[src/rtl/fir_symmetry_mc_sequencer_pkg.sv]
// Shared FSM encoding and default sizing for the multi-cycle symmetric FIR sequencer and its sections.
package fir_mc_pkg;

  typedef enum logic [1:0] {
    IDLE = 2'd0,
    RUN  = 2'd1,
    DONE = 2'd2
  } state_t;

  localparam int DEF_DW  = 16;
  localparam int DEF_N   = 8;
  localparam int DEF_LGN = 3;

endpackage

[src/rtl/fir_symmetry_mc_sequencer_if.sv]
// Sample handshake, slot/coefficient outputs and coefficient write port of the FIR sequencer.
interface fir_symmetry_mc_sequencer_if
  import fir_mc_pkg::*;
#(
  parameter int DW  = DEF_DW,
  parameter int LGN = DEF_LGN
);

  // A sample transfers on a rising edge where sample_valid && sample_ready; upstream holds
  // sample_valid (no retraction) until that edge, and sample_ready never depends on sample_valid.
  logic                  sample_valid;
  logic                  sample_ready;
  logic                  ce;
  logic [LGN-1:0]        cycle;
  logic signed [DW-1:0]  coeff;
  logic                  out_valid;
  logic                  cw_en;
  logic [LGN-1:0]        cw_addr;
  logic signed [DW-1:0]  cw_data;
  logic                  cw_commit;
  logic                  commit_pend;

  modport master (
    output sample_valid, cw_en, cw_addr, cw_data, cw_commit,
    input  sample_ready, ce, cycle, coeff, out_valid, commit_pend
  );

  modport slave (
    input  sample_valid, cw_en, cw_addr, cw_data, cw_commit,
    output sample_ready, ce, cycle, coeff, out_valid, commit_pend
  );

endinterface

[src/rtl/fir_symmetry_mc_sequencer_coeff_bank.sv]
// Coefficient store: write port, optional shadow->live commit (FIR_MC_SHADOW_BANK_EN) and read mux.
module fir_mc_coeff_bank #(
  parameter int DW  = 16,
  parameter int N   = 8,
  parameter int LGN = 3
) (
  input  logic                 clk,
  input  logic                 rst_n,
  input  logic                 wr_en_i,
  input  logic [LGN-1:0]       wr_addr_i,
  input  logic signed [DW-1:0] wr_data_i,
  input  logic                 commit_i,
  input  logic [LGN-1:0]       rd_idx_i,
  output logic signed [DW-1:0] rd_data_o
);

  logic                 wr_hit;
  logic signed [DW-1:0] live_q [N];
  logic signed [DW-1:0] live_d [N];

  assign wr_hit = wr_en_i && (int'(wr_addr_i) < N);

`ifdef FIR_MC_SHADOW_BANK_EN
  logic signed [DW-1:0] shadow_q [N];
  logic signed [DW-1:0] shadow_d [N];

  // A write landing on the commit edge is folded into the copy.
  always_comb begin
    shadow_d = shadow_q;
    if (wr_hit) shadow_d[wr_addr_i] = wr_data_i;
    if (commit_i) live_d = shadow_d;
    else          live_d = live_q;
  end

  always_ff @(posedge clk or negedge rst_n) begin
    if (!rst_n) begin
      for (int i = 0; i < N; i++) begin
        live_q[i]   <= '0;
        shadow_q[i] <= '0;
      end
    end else begin
      live_q   <= live_d;
      shadow_q <= shadow_d;
    end
  end
`else
  logic unused_commit;
  assign unused_commit = commit_i;

  always_comb begin
    live_d = live_q;
    if (wr_hit) live_d[wr_addr_i] = wr_data_i;
  end

  always_ff @(posedge clk or negedge rst_n) begin
    if (!rst_n) begin
      for (int i = 0; i < N; i++) live_q[i] <= '0;
    end else begin
      live_q <= live_d;
    end
  end
`endif

  // Read from the next-state bank so the registered coeff sees this edge's write/commit.
  assign rd_data_o = (int'(rd_idx_i) < N) ? live_d[rd_idx_i] : '0;

endmodule

[src/rtl/fir_symmetry_mc_sequencer.sv]
// Sequencer for time-multiplexed symmetric FIR sections: N slots per sample with registered cycle/coeff.
// Define FIR_MC_SHADOW_BANK_EN for a double-buffered coefficient store with deferred commit.
module fir_symmetry_mc_sequencer
  import fir_mc_pkg::*;
#(
  parameter int DW  = DEF_DW,
  parameter int N   = DEF_N,
  parameter int LGN = DEF_LGN
) (
  input  logic                      clk_sample,
  input  logic                      reset_n,
  fir_symmetry_mc_sequencer_if.slave bus,
  output state_t                    dbg_state_o
);

  localparam logic [LGN-1:0] LAST = LGN'(N - 1);

  state_t               state_q, state_d;
  logic [LGN-1:0]       cycle_q, cycle_d;
  logic                 ce_q;
  logic                 out_valid_q;
  logic signed [DW-1:0] coeff_q, coeff_d;
  logic                 commit_pend_q, commit_pend_d;
  logic                 commit_apply;

  always_comb begin
    state_d = state_q;
    cycle_d = '0;
    unique case (state_q)
      IDLE: if (bus.sample_valid) state_d = RUN;
      RUN: begin
        if (cycle_q == LAST) state_d = DONE;
        else                 cycle_d = cycle_q + 1'b1;
      end
      DONE:    state_d = IDLE;
      default: state_d = IDLE;
    endcase
  end

`ifdef FIR_MC_SHADOW_BANK_EN
  // The live bank only changes between samples, so a pending commit waits for IDLE.
  assign commit_apply  = commit_pend_q && (state_q == IDLE);
  assign commit_pend_d = bus.cw_commit || (commit_pend_q && !commit_apply);
`else
  logic unused_cw_commit;
  assign unused_cw_commit = bus.cw_commit;
  assign commit_apply     = 1'b0;
  assign commit_pend_d    = 1'b0;
`endif

  fir_mc_coeff_bank #(
    .DW (DW),
    .N  (N),
    .LGN(LGN)
  ) u_bank (
    .clk      (clk_sample),
    .rst_n    (reset_n),
    .wr_en_i  (bus.cw_en),
    .wr_addr_i(bus.cw_addr),
    .wr_data_i(bus.cw_data),
    .commit_i (commit_apply),
    .rd_idx_i (cycle_d),
    .rd_data_o(coeff_d)
  );

  always_ff @(posedge clk_sample or negedge reset_n) begin
    if (!reset_n) begin
      state_q       <= IDLE;
      cycle_q       <= '0;
      ce_q          <= 1'b0;
      out_valid_q   <= 1'b0;
      coeff_q       <= '0;
      commit_pend_q <= 1'b0;
    end else begin
      state_q       <= state_d;
      cycle_q       <= cycle_d;
      ce_q          <= (state_d == RUN);
      out_valid_q   <= (state_d == DONE);
      coeff_q       <= coeff_d;
      commit_pend_q <= commit_pend_d;
    end
  end

  assign bus.sample_ready = (state_q == IDLE);
  assign bus.ce           = ce_q;
  assign bus.cycle        = cycle_q;
  assign bus.coeff        = coeff_q;
  assign bus.out_valid    = out_valid_q;
  assign bus.commit_pend  = commit_pend_q;
  assign dbg_state_o      = state_q;

endmodule

[src/flat_wrapper.sv]
// flat-port wrapper written by rule: the top's interface ports become plain ports
module fir_symmetry_mc_sequencer_flat import fir_mc_pkg::*;
#(
  parameter int DW  = DEF_DW,
  parameter int N   = DEF_N,
  parameter int LGN = DEF_LGN
)
  (clk_sample, reset_n, dbg_state_o, bus_sample_valid, bus_cw_en, bus_cw_addr, bus_cw_data, bus_cw_commit, bus_sample_ready, bus_ce, bus_cycle, bus_coeff, bus_out_valid, bus_commit_pend);
  fir_symmetry_mc_sequencer_if #(.DW(DW), .LGN(LGN)) bus_i ();
  input  logic clk_sample;
  input  logic reset_n;
  output state_t dbg_state_o;
  input wire logic [$bits(bus_i.sample_valid)-1:0] bus_sample_valid;
  input wire logic [$bits(bus_i.cw_en)-1:0] bus_cw_en;
  input wire logic [$bits(bus_i.cw_addr)-1:0] bus_cw_addr;
  input wire logic [$bits(bus_i.cw_data)-1:0] bus_cw_data;
  input wire logic [$bits(bus_i.cw_commit)-1:0] bus_cw_commit;
  output wire logic [$bits(bus_i.sample_ready)-1:0] bus_sample_ready;
  output wire logic [$bits(bus_i.ce)-1:0] bus_ce;
  output wire logic [$bits(bus_i.cycle)-1:0] bus_cycle;
  output wire logic [$bits(bus_i.coeff)-1:0] bus_coeff;
  output wire logic [$bits(bus_i.out_valid)-1:0] bus_out_valid;
  output wire logic [$bits(bus_i.commit_pend)-1:0] bus_commit_pend;
  assign bus_i.sample_valid = bus_sample_valid;
  assign bus_i.cw_en = bus_cw_en;
  assign bus_i.cw_addr = bus_cw_addr;
  assign bus_i.cw_data = bus_cw_data;
  assign bus_i.cw_commit = bus_cw_commit;
  assign bus_sample_ready = bus_i.sample_ready;
  assign bus_ce = bus_i.ce;
  assign bus_cycle = bus_i.cycle;
  assign bus_coeff = bus_i.coeff;
  assign bus_out_valid = bus_i.out_valid;
  assign bus_commit_pend = bus_i.commit_pend;
  fir_symmetry_mc_sequencer #(.DW(DW), .N(N), .LGN(LGN)) u_core (.clk_sample(clk_sample), .reset_n(reset_n), .bus(bus_i), .dbg_state_o(dbg_state_o));
endmodule
[config.mk]
export PLATFORM = ihp-sg13g2
export DESIGN_NAME = fir_symmetry_mc_sequencer_flat
export DESIGN_NICKNAME = d
export VERILOG_FILES = /design/src/rtl/fir_symmetry_mc_sequencer_pkg.sv /design/src/rtl/fir_symmetry_mc_sequencer_if.sv /design/src/rtl/fir_symmetry_mc_sequencer_coeff_bank.sv /design/src/rtl/fir_symmetry_mc_sequencer.sv /design/src/flat_wrapper.sv
export SDC_FILE = /design/constraint.sdc
export NUM_CORES = 1
export LEC_CHECK = 0
export BUFFER_PORTS_ARGS = -buffer_cell sg13g2_buf_2
export CORE_AREA = 25 25 283 286
export CTS_BUF_LIST = sg13g2_buf_8
export DETAILED_ROUTE_END_ITERATION = 8
export DIE_AREA = 0 0 308 311
export PLACE_DENSITY = 0.5
export SLEW_MARGIN = 20
export SYNTH_ARGS = -nofsm -noshare
export SYNTH_HDL_FRONTEND = slang
export SYNTH_SLANG_ARGS = --single-unit
[constraint.sdc]
create_clock -name clk_sample -period 1.5 [get_ports clk_sample]
set_input_delay 0.15 -clock clk_sample [delete_from_list [all_inputs] [get_ports clk_sample]]
set_output_delay 0.15 -clock clk_sample [all_outputs]
set_load 0.005 [all_outputs]
==> impl_metrics.py, run 1 <==
metrics = {
    "grt": {
        "grt_pass1_vias": 8484,
        "overflow": 0,
        "grt_use_total_pct": 5.49,
        "grt_max_degree": 17,
        "grt_pass1_wl_mm": 60.5,
        "antenna_found_initial": 0,
    },
    "placed_design": {
        "place_congestion": 0.466,
        "dpl.hpwl_mm": 30.4,
        "place_area_um2": 17400,
        "io_buffer_count": 46,
    },
    "yosys": {
        "syn_inst": 1026,
        "avgSynthCellArea_um2": 16.1,
        "synth_area_um2": 16500,
        "synth_seq_area_share_pct": 44.3,
        "synth_top_area_share_pct": 44.3,
        "synth_area_leaders": "dfrbpq_1 44%, o21ai_1 7.1%, nand4_1 5.4%",
        "synth_seq_cells": 149,
        "synth_flop_cell": "dfrbpq_1",
        "synth_top_area_cell": "dfrbpq_1",
        "yosys.cell_types.count": 32,
        "syn_nets": 1050,
        "ys_warn_count": 1,
    },
    "critical_path": {
        "cp_num_buf_inv": 2,
        "cp_slowest_stage_delay_ps": 250,
        "crit_arrival_ps": 1540,
        "crit_family": "simple AND/OR/NAND/NOR gates",
        "crit_chain": "nand2_2, xnor2_1, buf_8, buf_1, and4_1, or3_1, nand4_1",
        "crit_path_start": "u_core.bus.cycle[1]",
        "endpoint_kind": "flip-flop",
        "cp.required_ps": 1610,
        "r2r_start": "u_core.bus.cycle[1]",
        "cp-endpoint": "u_core.bus.coeff[6]",
        "rrSetupSlack_ps": 70,
        "worst-path-stages": 7,
        "path_max_fanout": 8,
        "crit_type": "flip-flop to flip-flop",
        "r2r_end": "u_core.bus.coeff[6]",
        "slowest_stage": "nand4_1",
        "cp-start-kind": "flip-flop",
        "reg2reg_depth": 7,
    },
    "sta": {
        "fmax_mhz": 700,
        "max_slew_margin_pct": 89.0,
        "min_period_ps": 1430,
        "drv_fanout": 1,
        "worstMarginPinSlew_ps": 276,
        "finClkSkew_ps": 14.3,
        "fin_tns_setup_ps": 0,
        "rsz0062_at_grt": "true",
        "fin_crit_sh_pct": 95.3,
        "slew_violations": 0,
        "hold_viol_final": 0,
        "setup_viol": 0,
        "whs_ps": 63.2,
    },
    "floorplanning": {
        "num_rows": 68,
        "die_w_um": 308,
        "die_area_um2": 95800,
        "coreArea_um2": 66100,
        "boundaryPins": 49,
        "taps": 0,
        "initial_utilization_pct": 24.9,
        "fp.dieH_um": 311,
    },
    "clock_tree": {
        "clock-root-buffer": "buf_8",
        "cts.sinks": 149,
        "cts_tree": "built",
        "clock_path_buffers": 3,
        "cts_buffers": 49,
        "clk_latency_ps": 320,
        "clk_pin_slew_ps": 20,
        "htree_levels": 5,
    },
    "drt": {
        "drtPass1Iterations": 5,
        "drc_errors": 0,
        "post_drt_via_cell_ratio": 6.77,
        "drt_iter0_markers": 453,
        "routed_wl_mm": 39.5,
        "antenna_left": 0,
        "vias": 8294,
        "drt-wirelength-per-cell_um": 32.2,
    },
    "run": {
        "cap_violations": 0,
    },
    "final_layout": {
        "layout-drive-gt1-share_pct": 16.2,
        "areaGrowthSynthToFinish_pct": 13.2,
        "fin_nets": 1241,
        "insertedDiodeCount": 0,
        "post-route-util_pct": 28.2,
        "n_fill_cell": 4501,
        "fin_area_um2": 18600,
    },
    "status": {
        "violations": "max-fanout violations",
        "run_status": "finished with violations",
    },
    "power_and_ir_drop": {
        "power.static_leakage_nw": 3060,
        "finalPower_mw": 16.0,
        "ir_drop_uv": 9160,
        "power_density_nw_per_um2": 861,
    },
    "worst_hold_path": {
        "hold_class": "primary input to flip-flop",
        "min_path_cells": 3,
    },
}
-- logic make-up after synthesis --
group / after synthesis / synth area share, %
and+or+nand+nor: 322 / 19.9
AOI/OAI and AO/OA: 290 / 18.1
buffers and inverters: 229 / 13.8
DFF: 149 / 44.3
muxes: 32 / 3.53
xor gates and xnor gates: 3 / 0.264
other: 1 / 0.0441
-- where the power goes --
group / switching, mW / internal (mW)
Sequential: 0.209 / 6.67
Clock: 1.34 / 2.41
Combinational: 3.05 / 2.35
-- through the flow --
stage | instances | setup slack [ps]
after floorplan | 1026 | 411
after global placement | 1163 | -4.49
after detailed placement | 1163 | -17.9
after CTS | 1225 | 24.3
after global routing | 1226 | -0.558
final | 1226 | 70.8
-- worst register-to-register path, stage by stage (launching register included) --
cell and delay [ps]:
dfrbpq_1 180, nand2_2 100, xnor2_1 150, buf_8 140, buf_1 140, and4_1 180
or3_1 80, nand4_1 250
-- registers in the layout (all words and copies together) (netlist names) --
| name | cells |
|---|---|
| u_core.u_bank.live_q | 128 |
| u_core.bus.coeff | 16 |
| u_core.bus.cycle | 3 |
| u_core.bus.ce | 1 |
| u_core.bus.out_valid | 1 |
-- cell type report --
class / instances / area, µm² / share of cell area, %
multi-input cells: 647 / 6890 / 37.0
inverters: 82 / 448 / 2.40
flip-flops and latches: 149 / 7300 / 39.2
tie cells: 1 / 7.26 / 0.0389
repair buffers: 287 / 2770 / 14.9
clock buffers: 49 / 1160 / 6.20
clock inverters: 11 / 59.9 / 0.321
-- layer usage --
metal	up-vias	routed length (µm)	part of all wire, %	GRT usage [%]
Metal5	-	0	0	0
Metal3	227	17100	43	8.59
Metal2	3920	20900	53	13.7
Metal4	0	1510	3.8	0.168
Metal1	4147	-	-	-
-- cell usage after synthesis (all sizes together) (3+ instances only) --
library cell and number:
nor2b 20, or3 16, a21o 48, and2 5
nand3b 18, nand3 33, and4 16, a21oi 81
a221oi 32, nor2 11, or4 16, o21ai 129
xnor2 3, nand2 67, nand2b 4, nand4 82
inv 82, dfrbpq 149, mux2 32, nor3 34
buf 147
-- cell usage in the layout, fill, tap and decap left out, types with 17 or more instances in the layout --
cell type	count
a21oi_1	80
nor3_1	33
nor2b_1	17
buf_2	92
dfrbpq_1	148
nand2_1	65
mux2_1	32
o21ai_1	129
a221oi_1	32
buf_1	152
a21o_1	48
buf_8	72
inv_1	92
nand4_1	82
nand3_1	33
buf_4	18
nand3b_1	18
-- how the worst min path moves through the flow --
| stage | startpoint | to |
|---|---|---|
| finish | bus_cw_data[3] | u_core.u_bank.live_q[51] |
| global route | bus_cw_data[2] | u_core.u_bank.live_q[18] |
| CTS | bus_cw_data[6] | u_core.u_bank.live_q[86] |
| detailed placement | u_core.u_bank.live_q[50] | u_core.u_bank.live_q[50] |
| global placement | u_core.u_bank.live_q[54] | u_core.u_bank.live_q[54] |
| floorplan | reset_n | u_core.bus.ce |
-- timing repair --
| action | CTS | global route |
|---|---|---|
| hold endpoints to repair | 2 | 0 |
| resized for setup | 1 | 7 |
| gates cloned | 0 | 0 |
| setup endpoints to repair | 5 | 9 |
| pin swaps | 0 | 4 |
| hold buffers | 2 | 0 |
| setup buffers | 0 | 1 |
Power figures use the tool's default switching activity.
==> run 2, diff against run 1 <==
--- a/config.mk
+++ b/config.mk
@@ -6,11 +6,14 @@
 export NUM_CORES = 1
 export LEC_CHECK = 0
 export BUFFER_PORTS_ARGS = -buffer_cell sg13g2_buf_2
+export CELL_PAD_IN_SITES_DETAIL_PLACEMENT = 1
+export CELL_PAD_IN_SITES_GLOBAL_PLACEMENT = 2
 export CORE_AREA = 25 25 283 286
 export CTS_BUF_LIST = sg13g2_buf_8
 export DETAILED_ROUTE_END_ITERATION = 8
 export DIE_AREA = 0 0 308 311
-export PLACE_DENSITY = 0.5
+export GPL_ROUTABILITY_DRIVEN = 0
+export PLACE_DENSITY = 0.64
 export SLEW_MARGIN = 20
 export SYNTH_ARGS = -nofsm -noshare
 export SYNTH_HDL_FRONTEND = slang
==> run 2 against run 1 <==
The run still ends with max-fanout violations unresolved. Non-clock buffer count rose by 17. Maximum frequency rose by 3.6%. Worst hold slack lost 19 ps. Register-to-register slack gained 50 ps. Largest cell class unchanged. Critical path type unchanged. Critical path depth is 1 higher. Cell area up 0.24%.
==> impl_metrics.py, run 2 (synthesis gave the netlist of run 1 again) <==
metrics = {
    "status": {
        "run_status": "finished with violations",
        "violations": "max-fanout violations",
    },
    "placed_design": {
        "io_buffer_count": 46,
        "post-place-ws_ps": 23.9,
        "placed_cells": 1183,
        "dpl.hpwl_mm": 34.0,
        "place_area_um2": 17500,
    },
    "final_layout": {
        "layout-drive-gt1-share_pct": 16.3,
        "largest_reg_flops": 128,
        "n_fill_cell": 4821,
        "insertedDiodeCount": 0,
        "post-route-util_pct": 28.3,
        "layout_common_cells": "164 x buf_1, 149 x dfrbpq_1, 129 x o21ai_1",
        "fin_nets": 1258,
        "layout_commonest_cell": "buf_1",
        "largest_register": "u_core.u_bank.live_q",
        "fin_area_um2": 18700,
        "layoutNonFillerInstCount": 1243,
        "areaGrowthSynthToFinish_pct": 13.5,
    },
    "sta": {
        "fin_tns_setup_ps": 0,
        "drv_fanout": 1,
        "max_slew_margin_pct": 89.2,
        "worstMarginPinSlew_ps": 270,
        "slew_violations": 0,
        "fin_ws_ps": 121,
        "fin_crit_sh_pct": 92.0,
        "hold_viol_final": 0,
        "fmax_mhz": 725,
        "min_period_ps": 1380,
        "whs_ps": 44.0,
        "setup_viol": 0,
        "rsz0062_at_grt": "false",
        "finClkSkew_ps": 6.84,
    },
    "critical_path": {
        "cp-start-kind": "flip-flop",
        "cp.required_ps": 1630,
        "r2r_start": "u_core.bus.cycle[0]",
        "crit_path_start": "u_core.bus.cycle[0]",
        "crit_arrival_ps": 1510,
        "endpoint_kind": "flip-flop",
        "crit_type": "flip-flop to flip-flop",
        "path_max_fanout": 8,
    },
    "clock_tree": {
        "cts_tree": "built",
        "clk_pin_slew_ps": 30,
        "cts_setup_buffers": 0,
        "clk_latency_ps": 310,
        "hold_buffers": 0,
        "clock_path_buffers": 3,
        "clock-root-buffer": "buf_8",
        "cts.sinks": 149,
        "htree_levels": 5,
        "cts_buffers": 49,
    },
    "power_and_ir_drop": {
        "finalPower_mw": 16.2,
        "ir_drop_uv": 31900,
        "power.static_leakage_nw": 2960,
        "power_density_nw_per_um2": 869,
    },
    "run": {
        "cap_violations": 0,
    },
    "drt": {
        "post_drt_via_cell_ratio": 6.65,
        "routed_wl_mm": 44.9,
        "drc_errors": 0,
        "drt-wirelength-per-cell_um": 36.1,
        "vias": 8270,
        "drtPass1Iterations": 5,
        "antenna_left": 0,
        "drt_iter0_markers": 457,
    },
    "grt": {
        "grt_use_total_pct": 6.16,
        "grt_pass1_wl_mm": 66.7,
        "antenna_found_initial": 0,
        "grt_pass1_vias": 8747,
        "grt_max_degree": 17,
        "overflow": 0,
    },
    "worst_hold_path": {
        "min_from": "bus_sample_valid",
        "hold_class": "primary input to flip-flop",
    },
    "floorplanning": {
        "taps": 0,
        "fp.dieH_um": 311,
        "boundaryPins": 49,
        "initial_utilization_pct": 24.9,
        "coreArea_um2": 66100,
        "die_w_um": 308,
        "die_area_um2": 95800,
        "num_rows": 68,
    },
}
[run 2: worst paths after layout]
| kind | end | slack [ps] | cells past startpoint |
|---|---|---|---|
| min reg2reg | u_core.u_bank.live_q[56] | 300 | 2 |
| max | u_core.bus.coeff[8] | 120 | 8 |
| max reg2reg | u_core.bus.coeff[8] | 120 | 8 |
| min in group asynchronous | u_core.u_bank.live_q[94] | 300 | 2 |
| max in group asynchronous | u_core.u_bank.live_q[79] | 850 | 3 |
| min | u_core.bus.ce | 40 | 3 |
[run 2: repair_timing]
item | 4_1_cts | 5_1_grt
endpoints found under the hold margin | 0 | 0
gates resized for setup | 0 | 5
setup endpoints to repair | 0 | 9
[run 2: where the power goes]
part	internal [mW]	switching [mW]
sequential	6.67	0.197
clock	2.41	1.35
combinational	2.41	3.20
[run 2: layout make-up]
cell class | instances | area [µm²] | share of cell area, %
Clock buffer | 49 | 1160 | 6.19
Clock inverter | 11 | 59.9 | 0.320
Inverter | 82 | 448 | 2.40
Multi-Input combinational cell | 647 | 6890 | 36.8
Sequential cell | 149 | 7300 | 39.1
Tie cell | 1 | 7.26 | 0.0388
Timing Repair Buffer | 304 | 2830 | 15.1
[run 2: metal layers]
| metal | vias up | wire length [µm] | share of wire (%) | global-route usage [%] |
|---|---|---|---|---|
| Metal1 | 4178 | - | - | - |
| Metal5 | - | 21 | 0.047 | 0 |
| Metal2 | 3947 | 22800 | 51 | 14.5 |
| Metal4 | 2 | 1000 | 2.2 | 0.0485 |
| Metal3 | 143 | 21100 | 47 | 10.4 |
[run 2: critical path, cell delays in order, from the launching register on]
cell and delay (ps):
dfrbpq_1 190, nand2_2 100, xnor2_1 130, buf_8 110, buf_8 90, buf_2 110
a221oi_1 150, nand3b_1 100, nand4_1 220
==> run 3, diff against run 2 <==
--- a/config.mk
+++ b/config.mk
@@ -8,13 +8,15 @@
 export BUFFER_PORTS_ARGS = -buffer_cell sg13g2_buf_2
 export CELL_PAD_IN_SITES_DETAIL_PLACEMENT = 1
 export CELL_PAD_IN_SITES_GLOBAL_PLACEMENT = 2
-export CORE_AREA = 25 25 283 286
+export CORE_AREA = 25 25 258 261
 export CTS_BUF_LIST = sg13g2_buf_8
+export CTS_CLUSTER_SIZE = 8
 export DETAILED_ROUTE_END_ITERATION = 8
-export DIE_AREA = 0 0 308 311
+export DIE_AREA = 0 0 283 286
 export GPL_ROUTABILITY_DRIVEN = 0
-export PLACE_DENSITY = 0.64
+export PLACE_DENSITY = 0.63
 export SLEW_MARGIN = 20
 export SYNTH_ARGS = -nofsm -noshare
 export SYNTH_HDL_FRONTEND = slang
+export SYNTH_HIERARCHICAL = 1
 export SYNTH_SLANG_ARGS = --single-unit
==> run 3 against run 2 <==
The run still ends with max-fanout violations unresolved. Maximum frequency fell by 4.8%. Clock power shrank 1%. Critical path depth up 3.
==> impl_metrics.py, run 3 <==
metrics = {
    "clock_tree": {
        "clock_path_buffers": 3,
        "cts_tree": "built",
        "clock-root-buffer": "buf_8",
        "htree_levels": 5,
        "clk_latency_ps": 310,
        "clk_pin_slew_ps": 30,
        "cts_buffers": 49,
        "cts.sinks": 149,
    },
    "power_and_ir_drop": {
        "finalPower_mw": 15.1,
        "ir_drop_uv": 18900,
        "power_density_nw_per_um2": 946,
        "pwr-share-seq_pct": 45.5,
        "switching_power_mw": 3.82,
        "power.static_leakage_nw": 2440,
        "power_frac_clock_pct": 24.6,
        "switching_share_pct": 25.3,
        "p_int_mw": 11.3,
        "combPwrFrac_pct": 30.0,
    },
    "sta": {
        "whs_ps": 57.7,
        "setup_viol": 0,
        "fin_tns_setup_ps": 0,
        "max_slew_margin_pct": 87.0,
        "drv_fanout": 1,
        "hold_viol_final": 0,
        "min_period_ps": 1450,
        "fin_ws_ps": 50.7,
        "slew_violations": 0,
        "rsz0062_at_grt": "true",
        "finClkSkew_ps": 7.20,
        "worstMarginPinSlew_ps": 326,
        "fin_crit_sh_pct": 96.6,
        "fmax_mhz": 690,
    },
    "final_layout": {
        "layout-drive-gt1-share_pct": 25.8,
        "n_fill_cell": 3846,
        "post-route-util_pct": 29.4,
        "largest_register": "u_core/u_bank/live_q",
        "fin_area_um2": 16000,
        "layout_commonest_cell": "dfrbpq_1",
        "largest_reg_flops": 128,
        "layoutNonFillerInstCount": 914,
        "fin_nets": 929,
        "insertedDiodeCount": 0,
        "areaGrowthSynthToFinish_pct": 19.0,
        "layout_common_cells": "147 x dfrbpq_1, 112 x nand3_1, 94 x buf_1",
    },
    "floorplanning": {
        "coreArea_um2": 54400,
        "die_w_um": 283,
        "num_rows": 62,
        "taps": 0,
        "boundaryPins": 49,
        "fp.dieH_um": 286,
        "die_area_um2": 80900,
        "initial_utilization_pct": 24.7,
    },
    "critical_path": {
        "r2r_end": "u_core/bus.coeff[4]",
        "crit_type": "flip-flop to flip-flop",
        "rrSetupSlack_ps": 50,
        "crit_path_start": "u_core/bus.cycle[1]",
        "reg2reg_depth": 11,
        "cp-start-kind": "flip-flop",
        "endpoint_kind": "flip-flop",
        "cp.required_ps": 1670,
        "path_max_fanout": 7,
        "cp-endpoint": "u_core/bus.coeff[4]",
        "r2r_start": "u_core/bus.cycle[1]",
        "crit_arrival_ps": 1620,
    },
    "yosys": {
        "synth_most_common_cell": "dfrbpq_1",
        "synth_seq_cells": 149,
        "synth_top_area_cell": "dfrbpq_1",
        "synth_area_leaders": "dfrbpq_1 54%, nand3_1 7.6%, o21ai_1 5.9%",
        "synth_top_area_share_pct": 54.3,
        "syn_inst": 714,
        "ys_top_cells_by_count": "149 x dfrbpq_1, 112 x nand3_1, 88 x o21ai_1",
        "yosys.cell_types.count": 32,
        "avgSynthCellArea_um2": 18.8,
        "synth_flop_cell": "dfrbpq_1",
        "syn_nets": 738,
        "synth_area_um2": 13400,
        "ys_warn_count": 5,
        "synth_seq_area_share_pct": 54.3,
    },
    "grt": {
        "overflow": 0,
        "grt_max_degree": 17,
        "grt_pass1_wl_mm": 48.5,
        "antenna_found_initial": 0,
        "grt_use_total_pct": 5.30,
        "grt_pass1_vias": 6562,
    },
    "drt": {
        "drc_errors": 0,
        "drt_iter0_markers": 231,
        "antenna_left": 0,
        "drtPass1Iterations": 5,
        "post_drt_via_cell_ratio": 6.32,
        "vias": 5777,
        "routed_wl_mm": 32.0,
        "drt-wirelength-per-cell_um": 35.1,
    },
    "placed_design": {
        "place_area_um2": 14500,
        "placed_cells": 843,
        "post-place-ws_ps": -75.7,
        "io_buffer_count": 46,
        "dpl.hpwl_mm": 23.6,
    },
    "worst_hold_path": {
        "hold_class": "primary input to flip-flop",
    },
    "status": {
        "violations": "max-fanout violations",
        "run_status": "finished with violations",
    },
    "run": {
        "cap_violations": 0,
    },
}
run 3: cell types whose count changed after synthesis, moves of 32 or more:
| cell | delta |
|---|---|
| inv_1 | -81 |
| nand4_1 | -63 |
| nor2_1 | +42 |
| buf_2 | -34 |
| o21ai_1 | -41 |
| nand3_1 | +79 |
| a21o_1 | -47 |
| a221oi_1 | -32 |
| a21oi_1 | -63 |
run 3: worst min path at each step:
| stage | from | endpoint | cells past startpoint |
|---|---|---|---|
| after floorplan | reset_n | u_core/bus.coeff[0] | 0 |
| after global placement | u_core/u_bank/live_q[45] | u_core/u_bank/live_q[45] | 2 |
| after detailed placement | u_core/u_bank/live_q[41] | u_core/u_bank/live_q[41] | 2 |
| after CTS | bus_sample_valid | u_core/dbg_state_o[0] | 3 |
| after global routing | bus_sample_valid | u_core/dbg_state_o[0] | 3 |
| final | bus_sample_valid | u_core/dbg_state_o[0] | 3 |
run 3: metal layers:
layer   wire length [µm]  up-vias  track usage, %
Metal1                 -     3006               -
Metal2             17300     2728            12.8
Metal3             14500       43            8.77
Metal4               231        0               0
Metal5                 0        -               0
run 3: layout make-up:
cell class / instances / area, µm² / area share, %
Inverter: 1 / 5.44 / 0.0340
Multi-Input combinational cell: 490 / 5150 / 32.2
Clock buffer: 49 / 1160 / 7.23
Tie cell: 1 / 7.26 / 0.0454
Timing Repair Buffer: 213 / 2310 / 14.4
Clock inverter: 11 / 59.9 / 0.374
Sequential cell: 149 / 7300 / 45.7
run 3: worst max-delay path, cell delays in order (launching register included):
cell	delay (ps)
dfrbpq_2	180
buf_1	90
xnor2_1	110
nor2_2	150
buf_8	120
buf_1	80
nor2b_2	50
buf_8	90
buf_8	80
nand3_1	40
nand4_1	170
nor4_2	150
run 3: repair_timing:
action | 4_1_cts | 5_1_grt
gates resized for setup | 5 | 30
hold buffers | 0 | 0
pin swaps | 0 | 15
setup endpoints to repair | 16 | 16
setup buffers | 4 | 9
run 3: cells by family after synthesis:
kind of cell	Yosys count	share of synthesized area [%]
flip-flops	149	54.3
AND/OR/NAND/NOR	324	22.2
multiplexers	58	8.06
AO/OA/AOI/OAI	106	7.18
other	1	0.0540
buffers and inverters	74	7.94
XOR/XNOR	2	0.216
run 3: power by group through the flow:
stage	sequential, mW	clock, mW	combinational, mW
2_1_floorplan	6.90	0	2.35
3_3_place_gp	6.91	0	4.08
3_5_place_dp	6.92	0	4.10
4_1_cts	6.88	3.78	4.19
5_1_grt	6.94	3.97	5.05
6_report	6.88	3.72	4.53
